`src/rtl/aes_stream_ctrl.sv`:
```
// aes_stream_ctrl: packs stream words into AES key/blocks, sequences the AES core and streams results out
module aes_stream_ctrl #(
    parameter int DATA_W = 32,
    parameter int BLK_S  = 128,
    parameter int KEY_S  = 128
) (
    input  logic              clk,
    input  logic              reset,
    input  logic [DATA_W-1:0] s_axis_tdata,
    input  logic              s_axis_tvalid,
    input  logic              s_axis_tlast,
    output logic              s_axis_tready,
    output logic [DATA_W-1:0] m_axis_tdata,
    output logic              m_axis_tvalid,
    output logic              m_axis_tlast,
    input  logic              m_axis_tready,
    output logic              aes_en,
    output logic              aes_cipher_mode,
    output logic              aes_decipher_mode,
    output logic              aes_key_exp_mode,
    output logic [KEY_S-1:0]  aes_key,
    output logic [BLK_S-1:0]  aes_in_blk,
    input  logic [BLK_S-1:0]  aes_out_blk,
    input  logic              aes_en_o,
    output logic              busy,
    output logic              pkt_err
);
    typedef enum logic [2:0] {IDLE, RECV_KEY, RECV_BLK, START, WAIT, SEND, DRAIN} state_t;
    state_t state, state_nx;
    logic [1:0] cnt, mode, code;
    logic [BLK_S-1:0] res;
    logic last_blk, drain, err_nx, in_hs, out_hs, fourth, recv, op;

    assign code   = s_axis_tdata[1:0];
    assign in_hs  = s_axis_tvalid & s_axis_tready;
    assign out_hs = m_axis_tvalid & m_axis_tready;
    assign fourth = cnt == 2'd3;
    assign recv   = state == RECV_KEY || state == RECV_BLK;
    assign op     = state == START || state == WAIT;
    assign err_nx = in_hs && ((state == IDLE && (s_axis_tlast || code == 2'd0)) ||
                              (recv && s_axis_tlast && !fourth) ||
                              (state == RECV_KEY && fourth && !s_axis_tlast));

    // state register
    always_ff @(posedge clk or posedge reset) begin
        if (reset) state <= IDLE;
        else state <= state_nx;
    end

    // next-state decode
    always_comb begin
        state_nx = state;
        case (state)
            IDLE:     if (in_hs && !s_axis_tlast) state_nx = code == 2'd0 ? DRAIN : code == 2'd3 ? RECV_KEY : RECV_BLK;
            RECV_KEY,
            RECV_BLK: if (in_hs && (s_axis_tlast || fourth)) state_nx = fourth ? START : IDLE;
            START:    state_nx = WAIT;
            WAIT:     if (aes_en_o) state_nx = mode != 2'd3 ? SEND : drain ? DRAIN : IDLE;
            SEND:     if (out_hs && fourth) state_nx = last_blk ? IDLE : RECV_BLK;
            DRAIN:    if (in_hs && s_axis_tlast) state_nx = IDLE;
            default:  state_nx = IDLE;
        endcase
    end

    // outputs decoded from state; tready is held low while reset is asserted so every output reads 0
    always_comb begin
        s_axis_tready     = !reset && (state == IDLE || recv || state == DRAIN);
        m_axis_tvalid     = state == SEND;
        m_axis_tlast      = m_axis_tvalid && fourth && last_blk;
        m_axis_tdata      = m_axis_tvalid ? res[BLK_S-1 -: DATA_W] : '0;
        aes_en            = state == START;
        aes_cipher_mode   = op && mode == 2'd1;
        aes_decipher_mode = op && mode == 2'd2;
        aes_key_exp_mode  = op && mode == 2'd3;
        busy              = state != IDLE;
    end

    // datapath: words shift in MSB-first, results shift out MSB-first, mode survives across data blocks
    always_ff @(posedge clk or posedge reset) begin
        if (reset) begin
            aes_key    <= '0;
            aes_in_blk <= '0;
            res        <= '0;
            cnt        <= '0;
            mode       <= '0;
            last_blk   <= 1'b0;
            drain      <= 1'b0;
            pkt_err    <= 1'b0;
        end else begin
            pkt_err <= err_nx;
            if (in_hs && state == IDLE) begin
                mode  <= code;
                drain <= 1'b0;
            end
            if (in_hs && state == RECV_KEY) aes_key <= {aes_key[KEY_S-DATA_W-1:0], s_axis_tdata};
            if (in_hs && state == RECV_KEY && fourth) drain <= !s_axis_tlast;
            if (in_hs && state == RECV_BLK) begin
                aes_in_blk <= {aes_in_blk[BLK_S-DATA_W-1:0], s_axis_tdata};
                last_blk   <= s_axis_tlast;
            end
            if ((in_hs && recv) || out_hs) cnt <= (in_hs && recv && s_axis_tlast) ? 2'd0 : cnt + 2'd1;
            if (state == WAIT && aes_en_o && mode == 2'd3) mode <= 2'd0;
            if (state == WAIT && aes_en_o && mode != 2'd3) res <= aes_out_blk;
            if (out_hs) res <= {res[BLK_S-DATA_W-1:0], {DATA_W{1'b0}}};
        end
    end
endmodule

```
`config.mk`:
```
export PLATFORM = asap7
export DESIGN_NAME = aes_stream_ctrl
export DESIGN_NICKNAME = d
export VERILOG_FILES = /design/src/rtl/aes_stream_ctrl.sv
export SDC_FILE = /design/constraint.sdc
export NUM_CORES = 1
export LEC_CHECK = 0
export BUFFER_PORTS_ARGS = -buffer_cell BUFx2_ASAP7_75t_R
export CORE_ASPECT_RATIO = 1.2
export CORE_UTILIZATION = 50
export CORNER = TC
export CTS_CLUSTER_SIZE = 8
export DETAILED_ROUTE_END_ITERATION = 8
export HOLD_SLACK_MARGIN = 2.0
export PLACE_DENSITY = 0.9
export SLEW_MARGIN = 20
export SYNTH_ARGS = -nofsm -noshare
export SYNTH_HDL_FRONTEND = slang
export SYNTH_SLANG_ARGS = --single-unit
```
`constraint.sdc`:
```
# times in ps, capacitances in fF
create_clock -name clk -period 840 [get_ports clk]
set_input_delay 0 -clock clk [delete_from_list [all_inputs] [get_ports clk]]
set_output_delay 0 -clock clk [all_outputs]
set_load 10 [all_outputs]
```
==> results.md <==
- Outcome: complete, no violations
- Total number of H-tree levels: 2
- Nets: 3,542
- Worst path top cell family by delay: buffers and inverters
- P&R area growth vs syn: 47.96%
- Vias in the first global route: 21.43k
- Slowest cell delay on critical path: roughly 110 ps
- Cell Area, Synth: 265.0 sq um
- Initial core utilization: 0.5038
- Ys Warns: 1
- Hold Fails Final Rpt: 0
- TritonCTS Buffers: 55
- Cell Chain, Critical Path: OR3x1 -> BUFx3 -> INVx4 -> BUFx2
- Commonest cells after routing, fill and taps aside: BUFx2, DFFASRHQNx1, TIEHIx1
- CTS tree: done
- Post-DR wirelength/cell: 2.816 um
- First-pass GRT wire length: 12,700 um
- Die area: 626.5 sq um
- Leak: between 200 and 300 nW
- DIE WIDTH: 23.02 um
- Port Buf Inserts: 462
- Post-layout util: 0.7454
- Synth cell types: 32
- Std-Cell Core Area: about 530 sq um
- Ratio of cells with drive above 1 in the final layout: 0.5111
- HP Class: in2reg
- Setup Total Neg Slack: 0 ps
- Clk sink count: 394
- Synth area leader: DFFASRHQNx1
- Routed WL: roughly 10,000 um
- DRC: 0
- Share of the synthesized area in the top cell type: 0.5635
- CTS Buffer Depth: 3
- Final max-slew violation count: 0
- Relative slew slack: 0.09172
- # setup viols final: 0
- Critical path class: reg2out
- Clock latency on the worst-skew pair: 101 ps
- Crit path DAT: 557 ps
- M4 Use GR: 0.07723
- GR peak layer: M3
- Register bit total from synthesis: 394
- GR Util M2: 0.3176
- M3 Use GR: 0.3548
- Bufs and invs on worst path: 3
- Clock slew at reported path FFs: ~11 ps
- Period utilization: 0.6630
- Pin count of the biggest net entering global routing: 224
- Worst-path fanout max: 98
- GP Congestion: a little over 0.6
- Critical Path End Type: output port
- Pwr/cell area: approximately 10,000 mW/mm^2
- Ports: ~460
- Max VDD drop: 5.979 mV
- Total gr overflow: 0
- Max Cap Viol: 0
- RSZ-0062 raised after global routing: no
- Largest cells by area after synthesis: DFFASRHQNx1, OA21x2, NAND2x1
- First DRT Iteration DRCs: 1,048
- Setup crit start kind: flop
- F_max: 1.796 GHz
- Gate Count Post-Synth: 1,755
- Worst-Margin Slew: just under 300 ps
- Clock Tree Root: BUFx8
- Vias/cell: roughly 7.2
- Tot GR Track Use: 0.1624
- DP Wirelength: 4789 um
- Tmin final: 556.9 ps
- Most common cell after layout, fill and taps aside: BUFx2
- Row count: 93
- DR pass1 iterations: 4
- Total number of vias: 25.79k
- Avg Cell Area, Syn: 0.1510 sq um
- Fin Clk Skew: 12.32 ps
- # diodes: 0
- Critical-path top delay cell: DFFASRHQNx1
- Critical Path RT: 840 ps
- Sequential-to-total area share from yosys stat: 0.5635
- Antenna viol nets, final: 0
- Die Ht: around 27 um
[cells in the mapped netlist]
| library cell | number |
|---|---|
| OAI21x1 | 32 |
| INVx4 | 1 |
| AO32x1 | 94 |
| AND4x2 | 1 |
| XOR2x2 | 1 |
| BUFx3 | 38 |
| OA31x2 | 4 |
| OR4x1 | 6 |
| OA21x2 | 292 |
| NOR3x1 | 1 |
| NAND2x1 | 205 |
| OR2x2 | 69 |
| BUFx12f | 5 |
| OR3x1 | 8 |
| BUFx6f | 8 |
| AND5x1 | 2 |
| AND4x1 | 3 |
| INVx2 | 3 |
| DFFASRHQNx1 | 394 |
| OAI22x1 | 1 |
| NOR2x1 | 38 |
| AND3x1 | 5 |
| BUFx2 | 62 |
| OA211x2 | 5 |
| INVx1 | 362 |
| AND2x2 | 3 |
| TIEHIx1 | 1 |
| AOI21x1 | 99 |
| BUFx4f | 2 |
| AND2x4 | 2 |
| AO21x1 | 7 |
| AO22x2 | 1 |
[worst register-to-register path: stages (launching register included)]
cell and delay, ps:
DFFASRHQNx1 94, INVx2 32, OR3x1 24, BUFx3 68, INVx4 106, AND2x4 94
OAI21x1 43, OA21x2 30, BUFx2 22
[final timing paths]
check / from / endpoint / slack (ps) / cells after the start
min: s_axis_tdata[8] / aes_key[8]$_DFFE_PP0P_ / 2 / 6
max reg2reg: state[1]$_DFFE_PP0P_ / res[11]$_DFFE_PP0P_ / 303 / 8
min in group asynchronous: reset / aes_in_blk[68]$_DFFE_PP0P_ / 10 / 6
max in group asynchronous: reset / aes_key[73]$_DFFE_PP0P_ / 628 / 7
min reg2reg: res[95]$_DFFE_PP0P_ / res[95]$_DFFE_PP0P_ / 59 / 1
max: state[2]$_DFFE_PP0P_ / m_axis_tvalid / 283 / 4
[kinds of logic (layout without fill, tap and decap cells)]
| family | count (synthesis) | after routing | share of synthesized area |
|---|---|---|---|
| xor gates and xnor gates | 1 | 1 | 0.0006051 |
| buffers and inverters | 481 | 1710 | 0.1006 |
| other | 1 | 394 | 0.0001650 |
| AOI/OAI and AO/OA | 535 | 535 | 0.2204 |
| DFF | 394 | 394 | 0.5635 |
| and+or+nand+nor | 343 | 343 | 0.1148 |
[power by group]
group | switching (mW) | internal [mW]
Clock | 0.249 | 0.441
Combinational | 1.38 | 0.737
Sequential | 0.232 | 0.989
Total | 1.86 | 2.17
[routing by layer]
layer,part of all wire,wire [um]
M2,0.22,2253
M3,0.50,5014
M4,0.21,2072
M5,0.067,671
M6,0.0020,20
M7,0,0
[area by class of cell]
type,instances,area (sq um)
Timing Repair Buffer,1286,97.28
Fill cell,1608,133.9
Tap cell,186,5.424
Sequential cell,394,149.4
Clock inverter,1,0.1021
Multi-Input combinational cell,879,88.98
Clock buffer,57,17.55
Tie cell,394,17.23
Inverter,366,16.23
[flip-flops by register name, summed over array words and instances, names as in the netlist]
register and cells:
last_blk 1, cnt 2, aes_in_blk 128, state 3
aes_key 128, mode 2, drain 1, pkt_err 1
res 128
[what timing repair did]
item,CTS,global route
hold buffers,555,246
setup endpoints to repair,0,0
setup buffers,0,0
endpoints found under the hold margin,312,92
[through the flow]
| stage | area, sq um | instances | setup slack (ps) | power [mW] | hold WS [ps] |
|---|---|---|---|---|---|
| 3_3_place_gp | 312.3 | 2693 | 383.2 | 3.006 | 26.13 |
| 3_5_place_dp | 313.6 | 2698 | 372.2 | 3.035 | 26.74 |
| 2_1_floorplan | 282.2 | 2148 | 208.5 | 2.695 | 7.897 |
| 5_1_grt | 392.2 | 3563 | 288.4 | 4.086 | 2.864 |
| 6_report | 392.2 | 3563 | 283.1 | 4.027 | 2.035 |
| 4_1_cts | 371.8 | 3311 | 331.9 | 3.861 | -62.74 |
(Power assumes the default switching activity.)
